This design was run with modified .lib files in place of the original ASAP7 PDK's. Gate delays, capacitances and power were changed (see the excerpt below), so these are not the results of the original ASAP7. The PDK's .lef, .gds and wire RC files are unchanged.

==> src/rtl/packet_classifier_if.sv <==
// packet_classifier_if: ingress beat stream plus the classification result
// channel, bundled so the classifier and its environment share one bus.
interface packet_classifier_if #(
    parameter int DATA_WIDTH   = 256,
    parameter int KEEP_WIDTH   = DATA_WIDTH / 8,
    parameter int PAYLOAD_BITS = 336
);
    // Ingress stream (byte 0 is the MSB byte of s_tdata)
    logic [DATA_WIDTH-1:0]   s_tdata;
    logic [KEEP_WIDTH-1:0]   s_tkeep;
    logic                    s_tvalid;
    logic                    s_tlast;
    logic                    s_tready;

    // Classification result
    logic                    m_valid;
    logic                    m_ready;
    logic [31:0]             dest_ip;
    logic [15:0]             dest_port;
    logic [PAYLOAD_BITS-1:0] payload;
    logic                    match;
    logic [3:0]              match_idx;
    logic                    err_short;
    logic                    err_long;

    // Environment side: drives beats upstream, consumes results downstream
    modport master (
        output s_tdata, s_tkeep, s_tvalid, s_tlast, m_ready,
        input  s_tready, m_valid, dest_ip, dest_port, payload,
               match, match_idx, err_short, err_long
    );

    // Classifier side
    modport slave (
        input  s_tdata, s_tkeep, s_tvalid, s_tlast, m_ready,
        output s_tready, m_valid, dest_ip, dest_port, payload,
               match, match_idx, err_short, err_long
    );
endinterface

==> src/rtl/packet_classifier.sv <==
// packet_classifier: captures up to MAX_BEATS beats of a packet, extracts
// destination IP/port and payload at fixed byte offsets, matches an 8-byte
// signature against a programmable table and presents the result on a
// valid/ready channel together with error flags and statistics counters.
module packet_classifier #(
    parameter int DATA_WIDTH = 256,
    parameter int KEEP_WIDTH = DATA_WIDTH / 8,
    parameter int MAX_BEATS  = 3,
    parameter int IP_BYTE    = 14,
    parameter int PORT_BYTE  = 34,
    parameter int SIG_BYTE   = 54,
    parameter int NUM_SIGS   = 2
) (
    input  logic                   clk,
    input  logic                   rst,
    packet_classifier_if.slave     bus,
    input  logic [NUM_SIGS*64-1:0] sig_table_i,
    input  logic [NUM_SIGS-1:0]    sig_enable_i,
    output logic [31:0]            cnt_pkts_o,
    output logic [31:0]            cnt_match_o,
    output logic [31:0]            cnt_err_o
);
    localparam int CAP_BITS     = MAX_BEATS * DATA_WIDTH;
    localparam int CAP_BYTES    = CAP_BITS / 8;
    localparam int PAYLOAD_BITS = CAP_BITS - 8 * SIG_BYTE;
    localparam int BEAT_W       = (MAX_BEATS > 1) ? $clog2(MAX_BEATS) : 1;
    localparam int CNT_W        = $clog2(CAP_BYTES + 1);

    typedef enum logic [1:0] {COLLECT, DRAIN, EVAL, OUT} state_e;

    state_e                  state_q;
    logic [BEAT_W-1:0]       beat_q;
    logic [CNT_W-1:0]        byte_cnt_q, byte_cnt_d;
    logic                    long_q;
    logic [CAP_BITS-1:0]     cap_q, cap_d;

    logic                    m_valid_q;
    logic [31:0]             dest_ip_q;
    logic [15:0]             dest_port_q;
    logic [PAYLOAD_BITS-1:0] payload_q;
    logic                    match_q;
    logic [3:0]              match_idx_q;
    logic                    err_short_q;
    logic                    err_long_q;
    logic [31:0]             cnt_pkts_q, cnt_match_q, cnt_err_q;

    logic                    s_tready;
    logic                    beat_fire;
    logic [DATA_WIDTH-1:0]   beat_masked;
    logic [CNT_W-1:0]        keep_pop;
    logic [63:0]             sig_field;
    logic                    hit;
    logic [3:0]              hit_idx;
    logic                    short_pkt;
    logic                    match_d;
    logic [3:0]              match_idx_d;

    assign s_tready  = !rst && (state_q == COLLECT || state_q == DRAIN);
    assign beat_fire = bus.s_tvalid && s_tready;

    // Build the next capture buffer image and byte count for an accepted beat.
    always_comb begin
        // NOTE: every combinational output gets a default first so no path leaves it unassigned and infers a latch.
        beat_masked = bus.s_tdata;
        keep_pop    = '0;
        for (int i = 0; i < KEEP_WIDTH; i++) begin
            keep_pop = keep_pop + CNT_W'(bus.s_tkeep[i]);
            if (bus.s_tlast && !bus.s_tkeep[KEEP_WIDTH-1-i])
                beat_masked[DATA_WIDTH-1-8*i -: 8] = 8'h00;
        end
        byte_cnt_d = CNT_W'(beat_q) * CNT_W'(KEEP_WIDTH)
                   + (bus.s_tlast ? keep_pop : CNT_W'(KEEP_WIDTH));
        // The first beat of a packet clears every slot it does not write.
        cap_d = (beat_q == '0) ? '0 : cap_q;
        for (int k = 0; k < MAX_BEATS; k++) begin
            if (beat_q == BEAT_W'(k))
                cap_d[CAP_BITS-1-k*DATA_WIDTH -: DATA_WIDTH] = beat_masked;
        end
    end

    // Signature lookup over the captured buffer; lowest enabled hit wins.
    always_comb begin
        sig_field = cap_q[CAP_BITS-1-8*SIG_BYTE -: 64];
        hit       = 1'b0;
        hit_idx   = 4'd0;
        for (int i = NUM_SIGS - 1; i >= 0; i--) begin
            if (sig_enable_i[i] && sig_table_i[64*i +: 64] == sig_field) begin
                hit     = 1'b1;
                hit_idx = 4'(i);
            end
        end
        short_pkt   = int'(byte_cnt_q) < SIG_BYTE + 8;
        match_d     = hit && !short_pkt;
        match_idx_d = match_d ? hit_idx : 4'd0;
    end

    // Packet FSM with registered result outputs and statistics counters.
    always_ff @(posedge clk) begin
        if (rst) begin
            state_q     <= COLLECT;
            beat_q      <= '0;
            byte_cnt_q  <= '0;
            long_q      <= 1'b0;
            // NOTE: the capture buffer is ordinary flops, not a RAM, so it is cleared on reset like any other state.
            cap_q       <= '0;
            m_valid_q   <= 1'b0;
            dest_ip_q   <= '0;
            dest_port_q <= '0;
            payload_q   <= '0;
            match_q     <= 1'b0;
            match_idx_q <= '0;
            err_short_q <= 1'b0;
            err_long_q  <= 1'b0;
            cnt_pkts_q  <= '0;
            cnt_match_q <= '0;
            cnt_err_q   <= '0;
        end else begin
            // NOTE: sequential state uses non-blocking assignments so every register samples pre-edge values.
            case (state_q)
                COLLECT: begin
                    if (beat_fire) begin
                        cap_q      <= cap_d;
                        byte_cnt_q <= byte_cnt_d;
                        if (bus.s_tlast) begin
                            beat_q  <= '0;
                            state_q <= EVAL;
                        end else if (beat_q == BEAT_W'(MAX_BEATS - 1)) begin
                            beat_q  <= '0;
                            long_q  <= 1'b1;
                            state_q <= DRAIN;
                        end else begin
                            beat_q <= beat_q + 1'b1;
                        end
                    end
                end
                DRAIN: begin
                    if (beat_fire && bus.s_tlast)
                        state_q <= EVAL;
                end
                EVAL: begin
                    dest_ip_q   <= cap_q[CAP_BITS-1-8*IP_BYTE -: 32];
                    dest_port_q <= cap_q[CAP_BITS-1-8*PORT_BYTE -: 16];
                    payload_q   <= cap_q[PAYLOAD_BITS-1:0];
                    match_q     <= match_d;
                    match_idx_q <= match_idx_d;
                    err_short_q <= short_pkt;
                    err_long_q  <= long_q;
                    cnt_pkts_q  <= cnt_pkts_q + 32'd1;
                    cnt_match_q <= cnt_match_q + {31'd0, match_d};
                    cnt_err_q   <= cnt_err_q + {31'd0, short_pkt || long_q};
                    long_q      <= 1'b0;
                    m_valid_q   <= 1'b1;
                    state_q     <= OUT;
                end
                OUT: begin
                    if (bus.m_ready) begin
                        m_valid_q <= 1'b0;
                        state_q   <= COLLECT;
                    end
                end
                default: state_q <= COLLECT;
            endcase
        end
    end

    assign bus.s_tready  = s_tready;
    assign bus.m_valid   = m_valid_q;
    assign bus.dest_ip   = dest_ip_q;
    assign bus.dest_port = dest_port_q;
    assign bus.payload   = payload_q;
    assign bus.match     = match_q;
    assign bus.match_idx = match_idx_q;
    assign bus.err_short = err_short_q;
    assign bus.err_long  = err_long_q;
    assign cnt_pkts_o    = cnt_pkts_q;
    assign cnt_match_o   = cnt_match_q;
    assign cnt_err_o     = cnt_err_q;
endmodule

==> src/flat_wrapper.sv <==
// flat-port wrapper written by rule: the top's interface ports become plain ports
module packet_classifier_flat 
#(
    parameter int DATA_WIDTH = 256,
    parameter int KEEP_WIDTH = DATA_WIDTH / 8,
    parameter int MAX_BEATS  = 3,
    parameter int IP_BYTE    = 14,
    parameter int PORT_BYTE  = 34,
    parameter int SIG_BYTE   = 54,
    parameter int NUM_SIGS   = 2
)
  (clk, rst, sig_table_i, sig_enable_i, cnt_pkts_o, cnt_match_o, cnt_err_o, bus_s_tdata, bus_s_tkeep, bus_s_tvalid, bus_s_tlast, bus_m_ready, bus_s_tready, bus_m_valid, bus_dest_ip, bus_dest_port, bus_payload, bus_match, bus_match_idx, bus_err_short, bus_err_long);
  packet_classifier_if #(.DATA_WIDTH(DATA_WIDTH), .KEEP_WIDTH(KEEP_WIDTH), .PAYLOAD_BITS(((((3) * ((256) / 8)) - SIG_BYTE) * 8))) bus_i ();
  input  logic clk;
  input  logic rst;
  input  logic [NUM_SIGS*64-1:0] sig_table_i;
  input  logic [NUM_SIGS-1:0] sig_enable_i;
  output logic [31:0] cnt_pkts_o;
  output logic [31:0] cnt_match_o;
  output logic [31:0] cnt_err_o;
  input wire logic [$bits(bus_i.s_tdata)-1:0] bus_s_tdata;
  input wire logic [$bits(bus_i.s_tkeep)-1:0] bus_s_tkeep;
  input wire logic [$bits(bus_i.s_tvalid)-1:0] bus_s_tvalid;
  input wire logic [$bits(bus_i.s_tlast)-1:0] bus_s_tlast;
  input wire logic [$bits(bus_i.m_ready)-1:0] bus_m_ready;
  output wire logic [$bits(bus_i.s_tready)-1:0] bus_s_tready;
  output wire logic [$bits(bus_i.m_valid)-1:0] bus_m_valid;
  output wire logic [$bits(bus_i.dest_ip)-1:0] bus_dest_ip;
  output wire logic [$bits(bus_i.dest_port)-1:0] bus_dest_port;
  output wire logic [$bits(bus_i.payload)-1:0] bus_payload;
  output wire logic [$bits(bus_i.match)-1:0] bus_match;
  output wire logic [$bits(bus_i.match_idx)-1:0] bus_match_idx;
  output wire logic [$bits(bus_i.err_short)-1:0] bus_err_short;
  output wire logic [$bits(bus_i.err_long)-1:0] bus_err_long;
  assign bus_i.s_tdata = bus_s_tdata;
  assign bus_i.s_tkeep = bus_s_tkeep;
  assign bus_i.s_tvalid = bus_s_tvalid;
  assign bus_i.s_tlast = bus_s_tlast;
  assign bus_i.m_ready = bus_m_ready;
  assign bus_s_tready = bus_i.s_tready;
  assign bus_m_valid = bus_i.m_valid;
  assign bus_dest_ip = bus_i.dest_ip;
  assign bus_dest_port = bus_i.dest_port;
  assign bus_payload = bus_i.payload;
  assign bus_match = bus_i.match;
  assign bus_match_idx = bus_i.match_idx;
  assign bus_err_short = bus_i.err_short;
  assign bus_err_long = bus_i.err_long;
  packet_classifier #(.DATA_WIDTH(DATA_WIDTH), .KEEP_WIDTH(KEEP_WIDTH), .MAX_BEATS(MAX_BEATS), .IP_BYTE(IP_BYTE), .PORT_BYTE(PORT_BYTE), .SIG_BYTE(SIG_BYTE), .NUM_SIGS(NUM_SIGS)) u_core (.clk(clk), .rst(rst), .bus(bus_i), .sig_table_i(sig_table_i), .sig_enable_i(sig_enable_i), .cnt_pkts_o(cnt_pkts_o), .cnt_match_o(cnt_match_o), .cnt_err_o(cnt_err_o));
endmodule
==> config.mk <==
export PLATFORM = asap7
export DESIGN_NAME = packet_classifier_flat
export DESIGN_NICKNAME = d
export VERILOG_FILES = /design/src/rtl/packet_classifier_if.sv /design/src/rtl/packet_classifier.sv /design/src/flat_wrapper.sv
export SDC_FILE = /design/constraint.sdc
export NUM_CORES = 2
export LEC_CHECK = 0
export BUFFER_PORTS_ARGS = -buffer_cell BUFx3_ASAP7_75t_R
export CORE_MARGIN = 2.5
export CORE_UTILIZATION = 57
export CORNER = TC
export DETAILED_ROUTE_END_ITERATION = 12
export HOLD_SLACK_MARGIN = 2.0
export PLACE_DENSITY = 0.92
export SLEW_MARGIN = 25
export SYNTH_ARGS = -nofsm -noshare
export SYNTH_HDL_FRONTEND = slang
export SYNTH_SLANG_ARGS = --single-unit
export TC_NLDM_LIB_FILES = /design/modified/asap7sc7p5t_AO_RVT_TT_nldm_211120.lib /design/modified/asap7sc7p5t_INVBUF_RVT_TT_nldm_220122.lib /design/modified/asap7sc7p5t_OA_RVT_TT_nldm_211120.lib /design/modified/asap7sc7p5t_SIMPLE_RVT_TT_nldm_211120.lib /design/modified/asap7sc7p5t_SEQ_RVT_TT_nldm_220123.lib
==> constraint.sdc <==
# times in ps, capacitances in fF
create_clock -name clk -period 1580 [get_ports clk]
set_input_delay 316 -clock clk [delete_from_list [all_inputs] [get_ports clk]]
set_output_delay 316 -clock clk [all_outputs]
set_load 10 [all_outputs]
==> asap7_excerpts/config.mk <==
# Some lines of asap7/config.mk
# A value set with ?= is a default, which the design's own settings replace.
export DONT_USE_CELLS          = *x1p*_ASAP7* *xp*_ASAP7*
export DONT_USE_CELLS          += SDF* ICG*
export IO_PLACER_H             ?= M4
export IO_PLACER_V             ?= M5
export PLACE_DENSITY ?= 0.60
export MIN_ROUTING_LAYER       ?= M2
export MIN_CLK_ROUTING_LAYER   ?= M4
export MAX_ROUTING_LAYER       ?= M7
==> asap7_excerpts/tech.lef <==
# Some lines of asap7/lef/asap7_tech_1x_201209.lef
LAYER M2
  TYPE ROUTING ;
  DIRECTION HORIZONTAL ;
  WIDTH 0.018 ;
  PITCH 0.045 0.036 ;
END M2
LAYER M3
  TYPE ROUTING ;
  DIRECTION VERTICAL ;
  PITCH 0.036 ;
  WIDTH 0.018 ;
END M3
LAYER M4
  TYPE ROUTING ;
  DIRECTION HORIZONTAL ;
  PITCH 0.048 ;
  WIDTH 0.024 ;
END M4
LAYER M5
  TYPE ROUTING ;
  DIRECTION VERTICAL ;
  PITCH 0.048 ;
  WIDTH 0.024 ;
END M5
LAYER M6
  TYPE ROUTING ;
  DIRECTION HORIZONTAL ;
  PITCH 0.064 ;
  WIDTH 0.032 ;
END M6
LAYER M7
  TYPE ROUTING ;
  DIRECTION VERTICAL ;
  PITCH 0.064 ;
  WIDTH 0.032 ;
  TYPE ROUTING ;
  DIRECTION VERTICAL ;
END M7
# Some lines of asap7/lef/asap7sc7p5t_28_R_1x_220121a.lef
SITE asap7sc7p5t
  CLASS CORE ;
  SIZE 0.054 BY 0.270 ;
END asap7sc7p5t
==> asap7_excerpts/setRC.tcl <==
# Some lines of asap7/setRC.tcl
# kohm/um and fF/um, for estimates until the routed wires are extracted.
set_layer_rc -layer M2 -resistance 4.62311E-02 -capacitance 1.84542E-01
set_layer_rc -layer M3 -resistance 3.63251E-02 -capacitance 1.53955E-01
set_layer_rc -layer M4 -resistance 2.03083E-02 -capacitance 1.89434E-01
set_layer_rc -layer M5 -resistance 1.93005E-02 -capacitance 1.71593E-01
set_layer_rc -layer M6 -resistance 1.18619E-02 -capacitance 1.76146E-01
set_layer_rc -layer M7 -resistance 1.25311E-02 -capacitance 1.47030E-01
set_wire_rc -signal -resistance 3.23151E-02 -capacitance 1.73323E-01
set_wire_rc -clock -resistance 5.13971E-02 -capacitance 1.44549E-01
==> asap7_excerpts/modified/cells.lib <==
/* Modified .lib (not the original ASAP7 values) */
/* Excerpt of the modified library that the flow read. Cells: for some kinds of gate, the type with
   the most total area after synthesis. Some cells of the worst setup path after layout are
   included. Some of that path's arcs have their delay table, with only the index points near the
   path's slews and loads. Where several tables fit an arc's edges, the slowest sets its delay;
   tables that set no delay on this path are left out. Further tables are examples, with their first
   few index points only. Units and nominal conditions, the same in each file, are given once. Other
   cells, attributes and tables are omitted. */
/* /design/modified/asap7sc7p5t_AO_RVT_TT_nldm_211120.lib (modified) */
library (asap7sc7p5t_AO_RVT_TT_nldm_211120) {
  delay_model : table_lookup;
  capacitive_load_unit (1,ff);
  leakage_power_unit : "1pW";
  time_unit : "1ps";
  voltage_unit : "1V";
  nom_voltage : 0.7;
  lu_table_template (delay_template_7x7_x1) {
    variable_1 : input_net_transition;
    variable_2 : total_output_net_capacitance;
  }
  cell (AO21x1_ASAP7_75t_R) {
    area : 0.08748;
    pin (Y) {
      direction : output;
      function : "(A1 * A2) + (B)";
      timing () {
        related_pin : "A1";
        timing_sense : positive_unate;
        timing_type : combinational;
        cell_fall (delay_template_7x7_x1) {
          index_1 ("10, 20");
          index_2 ("0.72, 1.44");
          values ( \
            "24.5555, 28.0838", \
            "28.3357, 31.8504" \
          );
        }
      }
    }
    pin (A1) {
      direction : input;
      capacitance : 0.600507;
      rise_capacitance : 0.600507;
      fall_capacitance : 0.591277;
    }
    pin (A2) {
      direction : input;
      capacitance : 0.615622;
      rise_capacitance : 0.615622;
      fall_capacitance : 0.615179;
    }
    pin (B) {
      direction : input;
      capacitance : 0.616396;
      rise_capacitance : 0.609671;
      fall_capacitance : 0.616396;
    }
  }
  cell (AO22x1_ASAP7_75t_R) {
    area : 0.13122;
    leakage_power () {
      value : 155.738;
    }
    pin (Y) {
      direction : output;
      function : "(A1 * A2) + (B1 * B2)";
    }
    pin (A1) {
      direction : input;
      capacitance : 0.403149;
      rise_capacitance : 0.403149;
      fall_capacitance : 0.402555;
    }
    pin (A2) {
      direction : input;
      capacitance : 0.441262;
      rise_capacitance : 0.4366;
      fall_capacitance : 0.441262;
    }
    pin (B1) {
      direction : input;
      capacitance : 0.428687;
      rise_capacitance : 0.428687;
      fall_capacitance : 0.422916;
    }
    pin (B2) {
      direction : input;
      capacitance : 0.457317;
      rise_capacitance : 0.457317;
      fall_capacitance : 0.457098;
    }
  }
}
/* /design/modified/asap7sc7p5t_INVBUF_RVT_TT_nldm_220122.lib (modified) */
library (asap7sc7p5t_INVBUF_RVT_TT_nldm_211120) {
  lu_table_template (delay_template_7x7_x1) {
    variable_1 : input_net_transition;
    variable_2 : total_output_net_capacitance;
  }
  power_lut_template (power_template_7x7_x1) {
    variable_1 : input_transition_time;
    variable_2 : total_output_net_capacitance;
  }
  cell (BUFx2_ASAP7_75t_R) {
    area : 0.0729;
    leakage_power () {
      value : 255.117;
    }
    pin (Y) {
      direction : output;
      function : "A";
      internal_power () {
        related_pin : "A";
        rise_power (power_template_7x7_x1) {
          index_1 ("5, 10, 20");
          index_2 ("1.44, 2.88, 5.76");
          values ( \
            "0.104276, 0.109262, 0.113765", \
            "0.102089, 0.106661, 0.111761", \
            "0.0975366, 0.100456, 0.10373" \
          );
        }
      }
    }
    pin (A) {
      direction : input;
      capacitance : 0.560993;
      rise_capacitance : 0.560993;
      fall_capacitance : 0.560941;
    }
  }
  cell (BUFx3_ASAP7_75t_R) {
    area : 0.08748;
    pin (Y) {
      direction : output;
      function : "A";
      timing () {
        related_pin : "A";
        timing_sense : positive_unate;
        timing_type : combinational;
        cell_fall (delay_template_7x7_x1) {
          index_1 ("5, 10, 20");
          index_2 ("1.44, 2.88");
          values ( \
            "16.6395, 18.8667", \
            "18.3329, 20.5664", \
            "22.0225, 24.2364" \
          );
        }
      }
    }
    pin (A) {
      direction : input;
      capacitance : 0.661069;
      rise_capacitance : 0.661069;
      fall_capacitance : 0.661044;
    }
  }
  cell (INVx1_ASAP7_75t_R) {
    area : 0.04374;
    leakage_power () {
      value : 94.6438;
    }
    pin (Y) {
      direction : output;
      function : "!A";
      timing () {
        related_pin : "A";
        timing_sense : negative_unate;
        timing_type : combinational;
        cell_rise (delay_template_7x7_x1) {
          index_1 ("5, 10, 20, 40, 80");
          index_2 ("1.44, 2.88");
          values ( \
            "12.1047, 19.1579", \
            "14.2876, 21.2949", \
            "18.7804, 26.0325", \
            "25.4593, 34.7304", \
            "34.5917, 47.6511" \
          );
        }
      }
    }
    pin (A) {
      direction : input;
      capacitance : 0.489743;
      rise_capacitance : 0.489743;
      fall_capacitance : 0.489521;
    }
  }
}
/* /design/modified/asap7sc7p5t_OA_RVT_TT_nldm_211120.lib (modified) */
library (asap7sc7p5t_OA_RVT_TT_nldm_211120) {
  lu_table_template (delay_template_7x7_x1) {
    variable_1 : input_net_transition;
    variable_2 : total_output_net_capacitance;
  }
  power_lut_template (power_template_7x7_x1) {
    variable_1 : input_transition_time;
    variable_2 : total_output_net_capacitance;
  }
  cell (OA211x2_ASAP7_75t_R) {
    area : 0.11664;
    leakage_power () {
      value : 218.655;
    }
    pin (Y) {
      direction : output;
      function : "(A1 * B * C) + (A2 * B * C)";
      internal_power () {
        related_pin : "C";
        when : "(!A1 * A2 * B)";
        rise_power (power_template_7x7_x1) {
          index_1 ("5, 10");
          index_2 ("1.44, 2.88, 5.76");
          values ( \
            "0.12954, 0.133795, 0.139232", \
            "0.128183, 0.132534, 0.138344" \
          );
        }
      }
    }
    pin (A1) {
      direction : input;
      capacitance : 0.434402;
      rise_capacitance : 0.429979;
      fall_capacitance : 0.434402;
    }
    pin (A2) {
      direction : input;
      capacitance : 0.460048;
      rise_capacitance : 0.459819;
      fall_capacitance : 0.460048;
    }
    pin (B) {
      direction : input;
      capacitance : 0.350493;
      rise_capacitance : 0.350493;
      fall_capacitance : 0.344919;
    }
    pin (C) {
      direction : input;
      capacitance : 0.359964;
      rise_capacitance : 0.359964;
      fall_capacitance : 0.352312;
    }
  }
  cell (OA21x2_ASAP7_75t_R) {
    area : 0.10206;
    pin (Y) {
      direction : output;
      function : "(A1 * B) + (A2 * B)";
      timing () {
        related_pin : "A2";
        timing_sense : positive_unate;
        timing_type : combinational;
        cell_fall (delay_template_7x7_x1) {
          index_1 ("10, 20");
          index_2 ("2.88, 5.76");
          values ( \
            "45.4379, 54.5421", \
            "50.4453, 59.5727" \
          );
        }
      }
    }
    pin (A1) {
      direction : input;
      capacitance : 0.493669;
      rise_capacitance : 0.486959;
      fall_capacitance : 0.493669;
    }
    pin (A2) {
      direction : input;
      capacitance : 0.520553;
      rise_capacitance : 0.519692;
      fall_capacitance : 0.520553;
    }
    pin (B) {
      direction : input;
      capacitance : 0.509662;
      rise_capacitance : 0.509662;
      fall_capacitance : 0.502949;
    }
  }
}
/* /design/modified/asap7sc7p5t_SIMPLE_RVT_TT_nldm_211120.lib (modified) */
library (asap7sc7p5t_SIMPLE_RVT_TT_nldm_211120) {
  lu_table_template (delay_template_7x7_x1) {
    variable_1 : input_net_transition;
    variable_2 : total_output_net_capacitance;
  }
  cell (AND2x2_ASAP7_75t_R) {
    area : 0.08748;
    leakage_power () {
      value : 172.254;
    }
    pin (Y) {
      direction : output;
      function : "(A * B)";
      timing () {
        related_pin : "A";
        timing_sense : positive_unate;
        timing_type : combinational;
        cell_rise (delay_template_7x7_x1) {
          index_1 ("5, 10, 20");
          index_2 ("1.44, 2.88");
          values ( \
            "22.1724, 26.261", \
            "23.5545, 27.6308", \
            "26.1887, 30.2579" \
          );
        }
      }
    }
    pin (A) {
      direction : input;
      capacitance : 0.521992;
      rise_capacitance : 0.521992;
      fall_capacitance : 0.507711;
    }
    pin (B) {
      direction : input;
      capacitance : 0.568428;
      rise_capacitance : 0.568107;
      fall_capacitance : 0.568428;
    }
  }
  cell (FAx1_ASAP7_75t_R) {
    area : 0.20412;
    leakage_power () {
      value : 214.311;
    }
    pin (CON) {
      direction : output;
      function : "(!A * !B) + (!A * !CI) + (!B * !CI)";
      timing () {
        related_pin : "B";
        timing_sense : negative_unate;
        timing_type : combinational;
        when : "(A * !CI)";
        cell_fall (delay_template_7x7_x1) {
          index_1 ("20, 40");
          index_2 ("1.44, 2.88, 5.76");
          values ( \
            "44.1025, 59.0917, 88.5128", \
            "55.2722, 70.5455, 100.222" \
          );
        }
      }
    }
    pin (SN) {
      direction : output;
      function : "(A * B * !CI) + (A * !B * CI) + (!A * B * CI) + (!A * !B * !CI)";
    }
    pin (A) {
      direction : input;
      capacitance : 1.90004;
      rise_capacitance : 1.89622;
      fall_capacitance : 1.90004;
    }
    pin (B) {
      direction : input;
      capacitance : 2.07658;
      rise_capacitance : 2.07569;
      fall_capacitance : 2.07658;
    }
    pin (CI) {
      direction : input;
      capacitance : 1.55424;
      rise_capacitance : 1.55199;
      fall_capacitance : 1.55424;
    }
  }
  cell (NAND2x1_ASAP7_75t_R) {
    area : 0.08748;
    leakage_power () {
      value : 172.435;
    }
    pin (Y) {
      direction : output;
      function : "(!A) + (!B)";
      timing () {
        related_pin : "A";
        timing_sense : negative_unate;
        timing_type : combinational;
        cell_rise (delay_template_7x7_x1) {
          index_1 ("5, 10, 20");
          index_2 ("0.72, 1.44");
          values ( \
            "12.4525, 16.0096", \
            "14.511, 18.1848", \
            "18.9008, 22.5054" \
          );
        }
      }
    }
    pin (A) {
      direction : input;
      capacitance : 0.762441;
      rise_capacitance : 0.762441;
      fall_capacitance : 0.734558;
    }
    pin (B) {
      direction : input;
      capacitance : 0.762555;
      rise_capacitance : 0.761409;
      fall_capacitance : 0.762555;
    }
  }
  cell (NOR2x1_ASAP7_75t_R) {
    area : 0.08748;
    leakage_power () {
      value : 141.148;
    }
    pin (Y) {
      direction : output;
      function : "(!A * !B)";
      timing () {
        related_pin : "A";
        timing_sense : negative_unate;
        timing_type : combinational;
        cell_rise (delay_template_7x7_x1) {
          index_1 ("5, 10");
          index_2 ("0.72, 1.44");
          values ( \
            "9.21118, 11.9957", \
            "10.7035, 13.51" \
          );
        }
      }
    }
    pin (A) {
      direction : input;
      capacitance : 0.75102;
      rise_capacitance : 0.722807;
      fall_capacitance : 0.75102;
    }
    pin (B) {
      direction : input;
      capacitance : 0.762885;
      rise_capacitance : 0.762885;
      fall_capacitance : 0.761033;
    }
  }
  cell (OR3x1_ASAP7_75t_R) {
    area : 0.08748;
    leakage_power () {
      value : 104.714;
    }
    pin (Y) {
      direction : output;
      function : "(A) + (B) + (C)";
    }
    pin (A) {
      direction : input;
      capacitance : 0.615169;
      rise_capacitance : 0.615169;
      fall_capacitance : 0.612988;
    }
    pin (B) {
      direction : input;
      capacitance : 0.575184;
      rise_capacitance : 0.563413;
      fall_capacitance : 0.575184;
    }
    pin (C) {
      direction : input;
      capacitance : 0.575482;
      rise_capacitance : 0.562612;
      fall_capacitance : 0.575482;
    }
  }
  cell (OR5x1_ASAP7_75t_R) {
    area : 0.11664;
    pin (Y) {
      direction : output;
      function : "(A) + (B) + (C) + (D) + (E)";
      timing () {
        related_pin : "E";
        timing_sense : positive_unate;
        timing_type : combinational;
        cell_fall (delay_template_7x7_x1) {
          index_1 ("10, 20, 40");
          index_2 ("0.72, 1.44");
          values ( \
            "48.8566, 53.6036", \
            "50.8355, 55.5879", \
            "54.2277, 58.9945" \
          );
        }
      }
    }
    pin (A) {
      direction : input;
      capacitance : 0.537327;
      rise_capacitance : 0.537327;
      fall_capacitance : 0.535909;
    }
    pin (B) {
      direction : input;
      capacitance : 0.488454;
      rise_capacitance : 0.476482;
      fall_capacitance : 0.488454;
    }
    pin (C) {
      direction : input;
      capacitance : 0.486726;
      rise_capacitance : 0.474412;
      fall_capacitance : 0.486726;
    }
    pin (D) {
      direction : input;
      capacitance : 0.487381;
      rise_capacitance : 0.475323;
      fall_capacitance : 0.487381;
    }
    pin (E) {
      direction : input;
      capacitance : 0.526182;
      rise_capacitance : 0.513249;
      fall_capacitance : 0.526182;
    }
  }
  cell (TIELOx1_ASAP7_75t_R) {
    area : 0.04374;
    leakage_power () {
      value : 3.32774;
    }
    pin (L) {
      direction : output;
      function : "0";
    }
  }
  cell (XNOR2x2_ASAP7_75t_R) {
    area : 0.16038;
    pin (Y) {
      direction : output;
      function : "(A * B) + (!A * !B)";
      timing () {
        related_pin : "B";
        timing_sense : positive_unate;
        timing_type : combinational;
        when : "A";
        cell_fall (delay_template_7x7_x1) {
          index_1 ("5, 10, 20, 40");
          index_2 ("1.44, 2.88");
          values ( \
            "43.681, 49.7149", \
            "45.7465, 51.7945", \
            "49.8024, 55.861", \
            "57.5216, 63.5639" \
          );
        }
      }
    }
    pin (A) {
      direction : input;
      capacitance : 0.710038;
      rise_capacitance : 0.706927;
      fall_capacitance : 0.710038;
    }
    pin (B) {
      direction : input;
      capacitance : 0.686454;
      rise_capacitance : 0.686454;
      fall_capacitance : 0.610112;
    }
  }
  cell (XOR2x2_ASAP7_75t_R) {
    area : 0.16038;
    leakage_power () {
      value : 222.544;
    }
    pin (Y) {
      direction : output;
      function : "(A * !B) + (!A * B)";
    }
    pin (A) {
      direction : input;
      capacitance : 0.672211;
      rise_capacitance : 0.612577;
      fall_capacitance : 0.672211;
    }
    pin (B) {
      direction : input;
      capacitance : 0.709583;
      rise_capacitance : 0.709583;
      fall_capacitance : 0.703966;
    }
  }
}
/* /design/modified/asap7sc7p5t_SEQ_RVT_TT_nldm_220123.lib (modified) */
library (asap7sc7p5t_SEQ_RVT_TT_nldm_220123) {
  lu_table_template (delay_template_7x7) {
    variable_1 : input_net_transition;
    variable_2 : total_output_net_capacitance;
  }
  power_lut_template (passive_power_template_7x1) {
    variable_1 : input_transition_time;
  }
  cell (DFFHQNx1_ASAP7_75t_R) {
    area : 0.2916;
    leakage_power () {
      value : 379.066;
    }
    pin (QN) {
      direction : output;
      function : "IQN";
      timing () {
        related_pin : "CLK";
        timing_sense : non_unate;
        timing_type : rising_edge;
        cell_rise (delay_template_7x7) {
          index_1 ("5, 10, 20");
          index_2 ("0.72, 1.44");
          values ( \
            "58.1381, 64.1805", \
            "60.278, 66.3272", \
            "64.3183, 70.3693" \
          );
        }
      }
    }
    pin (CLK) {
      direction : input;
      capacitance : 0.427262;
      rise_capacitance : 0.42702;
      fall_capacitance : 0.427262;
      internal_power () {
        when : "(!D * !QN)";
        fall_power (passive_power_template_7x1) {
          index_1 ("5, 10, 20");
          values ( \
            "0.31561, 0.313723, 0.310478" \
          );
        }
      }
    }
    pin (D) {
      direction : input;
      capacitance : 0.50294;
      rise_capacitance : 0.50294;
      fall_capacitance : 0.500135;
    }
    ff (IQN,IQNN) {
      clocked_on : "CLK";
      next_state : "!D";
    }
  }
}
# results with the modified .lib
# The excerpt's cells in the synthesized netlist
synth_cell_usage:
  columns: ["cell_type", "n", "total_area_um2"]
  rows:
  - ["DFFHQNx1", 880, 256.608]
  - ["BUFx2", 689, 50.228]
  - ["OA211x2", 400, 46.656]
  - ["INVx1", 908, 39.716]
  - ["AO22x1", 224, 29.393]
  - ["AND2x2", 322, 28.169]
  - ["AO21x1", 303, 26.506]
  - ["NAND2x1", 221, 19.333]
  - ["XOR2x2", 101, 16.198]
  - ["OA21x2", 141, 14.390]
  - ["OR3x1", 158, 13.822]
  - ["NOR2x1", 139, 12.160]
  - ["XNOR2x2", 65, 10.425]
  - ["FAx1", 23, 4.695]
  - ["OR5x1", 22, 2.566]
  - ["BUFx3", 7, 0.612]
  - ["TIELOx1", 1, 0.044]
  - ["types not in the excerpt (29)", 386, 44.731]
  - ["all cells", 4990, 616.253]

# Cell delays on the worst setup path of the routed design
# With extracted wires. A load is pins plus wire; the timer also models wire resistance, so a delay can differ from the table's value at that load.
layout_launch:
  kind: "in2reg"
  port_arrival_ps: 316.0
layout_arcs:
  columns: ["cell_type", "pins", "edge_in_out", "wire_delay_in_ps", "in_slew_ps", "fanout", "load_cap_fF", "cell_delay_ps"]
  rows:
  - ["BUFx3", "A->Y", "fall->fall", 0.2, 0.5, 2, 1.37, 15.0]
  - ["INVx1", "A->Y", "fall->rise", 0.1, 7.9, 2, 2.74, 19.6]
  - ["FAx1", "B->CON", "rise->fall", 0.1, 33.5, 2, 3.07, 68.4]
  - ["FAx1", "CON->SN", "fall->rise", 0.0, 93.8, 1, 0.59, 51.3]
  - ["INVx1", "A->Y", "rise->fall", 0.0, 66.8, 1, 2.43, 33.9]
  - ["FAx1", "B->CON", "fall->rise", 0.3, 39.6, 1, 3.55, 95.7]
  - ["FAx1", "CON->SN", "rise->fall", 0.0, 145.9, 1, 0.85, 55.4]
  - ["INVx1", "A->Y", "fall->rise", 0.1, 72.7, 1, 2.56, 42.2]
  - ["FAx1", "CI->CON", "rise->fall", 0.8, 50.7, 1, 1.61, 59.1]
  - ["FAx1", "CON->SN", "fall->rise", 0.0, 70.7, 1, 0.64, 46.8]
  - ["INVx1", "A->Y", "rise->fall", 0.1, 67.7, 1, 1.78, 29.4]
  - ["FAx1", "CI->CON", "fall->rise", 0.2, 34.1, 1, 1.67, 63.1]
  - ["FAx1", "CI->SN", "rise->fall", 0.1, 93.7, 1, 2.14, 159.8]
  - ["FAx1", "B->CON", "fall->rise", 0.1, 125.0, 3, 2.84, 129.8]
  - ["FAx1", "CON->SN", "rise->fall", 0.0, 158.0, 2, 1.99, 80.5]
  - ["BUFx2", "A->Y", "fall->fall", 0.1, 122.8, 2, 1.33, 45.4]
  - ["XNOR2x2", "B->Y", "fall->fall", 0.1, 13.5, 1, 0.65, 43.8]
  - ["OR5x1", "E->Y", "fall->fall", 0.0, 18.8, 1, 0.73, 50.7]
  - ["OA21x2", "A2->Y", "fall->fall", 0.1, 18.5, 4, 3.06, 50.2]
  - ["OR3x1", "C->Y", "fall->fall", 0.1, 27.0, 1, 0.70, 33.9]
  - ["AO21x1", "A1->Y", "fall->fall", 0.1, 13.1, 1, 0.60, 25.1]
  - ["OA211x2", "B->Y", "fall->fall", 0.1, 12.0, 1, 0.66, 56.1]
layout_capture:
  arrival_ps: 1573.7
  t_required_ps: 1671.0
  slack_ps: 97.3

# results with the modified .lib
==> results.toml <==
[outcome]
status = "finished, final reports clean"

[global_routing]
grt_use_m4_pct = 10.1
grt_use_total_pct = 15.1
use_m2_pct = 31.0
grt_overflow = 0
grt_pass1_vias = 39800
grt_pass1_wl_mm = 26.3
grt_use_m3_pct = 27.1
grt_most_used_layer = "M2"
grt_max_degree = 257

[drt]
wire_per_inst_um = 3.42
first_iter_violations = 1306
post-route-drc-count = 0
wl_mm = 19.3
via_per_inst = 8.22
vias = 46300
dr.pass1.iters = 4
antenna_left = 0

[critical_path]
cpPeakStageDelay_ps = 210
crit_family = "adder cells"
cp_num_buf_inv = 6
worstPathRequired_ps = 1671
cp_slowest_cell = "FAx1"
critPathMostFrequentCell = "FAx1"
crit_chain = "BUFx3, INVx1, FAx1, INVx1, FAx1, INVx1, FAx1, INVx1, FAx1, FAx1, FAx1, BUFx2, XNOR2x2, OR5x1, OA21x2, OR3x1, AO21x1, OA211x2"
endpoint_kind = "flop"
start_kind = "input port"
worstPathArrival_ps = 1574
crit_type = "input port to flop"
path_max_fanout = 4

[sta]
hold_viol_final = 0
min_period_over_period_pct = 93.8
slew_violations = 0
hold_ws_ps = 71.5
max_freq_ghz = 0.674
finalSetupViolations = 0
rsz0062_at_grt = "no"
finClkSkew_ps = 14.2
min_period_ps = 1483
timing.final.ws_setup_ps = 97.3
relSlewSlack_pct = 29.0
worst_slew_pin_slew_ps = 227

[power_and_ir_drop]
combPwrFrac_pct = 24.7
p_seq_share_pct = 38.0
power.density_nw_per_um2 = 1470
clkPwrFrac_pct = 37.3
ir_drop_uv = 1480
leakage_nw = 1130
switching_share_pct = 39.1
internal_power_mw = 0.611
power_switching_mw = 0.393

[synthesis]
yosysTopAreaCell = "DFFHQNx1"
yosys_warnings = 1
synthTopCellsByArea = "DFFHQNx1 (42%), BUFx2 (8.2%), OA211x2 (7.6%), INVx1 (6.4%), AO22x1 (4.8%)"
avgSynthCellArea_um2 = 0.123
synthTopCellsByCount = "INVx1 (908), DFFHQNx1 (880), BUFx2 (689)"
syn_inst = 4990
seq_area_frac_synth_pct = 41.6
asyncSetResetFlopFracSynth_pct = 0
syn-cell-area_um2 = 616
post-synth-top-count-cell = "INVx1"
yosysUniqueCellTypes = 46
synth_ff_type = "DFFHQNx1"
synth-seq-cells = 880
yosysTopAreaCellShare_pct = 41.6

[placed_design]
preCtsSetupSlack_ps = -73.4
numPortBuffers = 908
gp_congestion = 0.661
place_hpwl_mm = 14.7
dpl_cell_area_um2 = 657
dp.cells = 5529

[final_layout]
ff_latch_area_um2 = 257
stdcell_area_um2 = 685
drive_above_1_share_pct = 40.0
nets = 5740
fin_cells = 5632
syn_to_final_growth_pct = 11.2
multi_input_area_um2 = 268
nFillCells = 4708
antenna_cells = 0

[clock_tree]
clockBufferDepth = 3
clk_latency_ps = 109
cts_tree = "built"
clock_sinks = 880
root_buffer = "BUFx8"
cts_setup_buffers = 0
cts-buffers-inserted = 44
ctsHoldBuffers = 0
clk_pin_slew_ps = 20
htreeDepth = 2
cts_resized = 0

[worst_hold_path]
worst_hold_path_type = "flop to flop"

[floorplan]
die_x_um = 37.9
die_area_um2 = 1430
start_util_pct = 57.5
num_rows = 121
dieHeight_um = 37.9
ios = 912
coreArea_um2 = 1070

[run]
drv_cap = 0
[layout make-up]
cell class,instances,share of cell area (%)
tie,3,0.0192
tap,303,1.29
clock inverter,24,0.581
inverter,912,5.85
timing repair buffer,956,13.2
clock buffer,57,2.48
multi-input combinational,2497,39.1
sequential,880,37.5
[cell usage in the layout, fill, tap and decap left out, types with 88 or more instances in the layout]
cell and instances:
AND3x1 88, INVx1 910, OR3x1 158, AND2x2 322, AO22x1 224, OA21x2 141, XOR2x2 101, NAND2x1 221
NOR2x1 139, OA211x2 400, AO21x1 303, DFFHQNx1 879, BUFx3 922
[logic make-up after synthesis]
group | synth area share (%)
xor gates and xnor gates | 4.94
and+or+nand+nor | 16.8
DFF | 41.6
buffers and inverters | 14.8
adders and majority gates | 0.868
AOI/OAI and AO/OA | 20.9
other | 0.00710
[through the flow]
step	setup TNS, ps	util, %	power [mW]
4_1_cts	0	63.2	0.995
5_1_grt	0	63.9	1.03
2_1_floorplan	0	-	0.588
3_5_place_dp	-375	61.2	0.634
6_report	0	63.9	1.01
3_3_place_gp	-355	61.2	0.630
[worst paths after layout]
check | endpoint | slack [ps] | startpoint | cells past startpoint
setup / recovery | u_core.byte_cnt_q[6]$_SDFFE_PP0P_ | 97 | bus_s_tkeep[8] | 18
hold / removal | u_core.cnt_match_o[17]$_SDFFE_PP0P_ | 71 | u_core.cnt_match_o[17]$_SDFFE_PP0P_ | 1
setup reg to reg | u_core.cap_q[318]$_SDFFE_PP0P_ | 958 | u_core.state_q[1]$_SDFFE_PP0P_ | 9
hold reg to reg | u_core.cnt_match_o[17]$_SDFFE_PP0P_ | 71 | u_core.cnt_match_o[17]$_SDFFE_PP0P_ | 1
[power by group through the flow]
stage	logic [mW]	registers, mW	clock network [mW]
2_1_floorplan	0.194	0.394	0
3_3_place_gp	0.234	0.395	0
3_5_place_dp	0.239	0.395	0
4_1_cts	0.240	0.383	0.373
5_1_grt	0.258	0.382	0.391
6_report	0.248	0.382	0.376
[metal layers]
layer / wire [um] / part of all wire (%) / vias up
M1: - / - / 16400
M2: 5730 / 30 / 24200
M3: 8150 / 42 / 4793
M4: 3840 / 20 / 845
M5: 1500 / 7.8 / 25
M6: 19 / 0.099 / 5
M7: 6 / 0.031 / -
[sequential cells by signal, summed over array words and instances, names as in the netlist]
name                  cells
u_core.byte_cnt_q         6
u_core.bus.match          1
u_core.long_q             1
u_core.bus.err_short      1
u_core.bus.dest_port     16
u_core.cnt_match_o       32
u_core.bus.match_idx      1
u_core.cnt_pkts_o        32
u_core.bus.dest_ip       32
u_core.state_q            2
u_core.cnt_err_o         32
u_core.bus.m_valid        1
u_core.beat_q             2
u_core.bus.err_long       1
u_core.bus.payload      336
u_core.cap_q            384
Power figures use the tool's default switching activity.
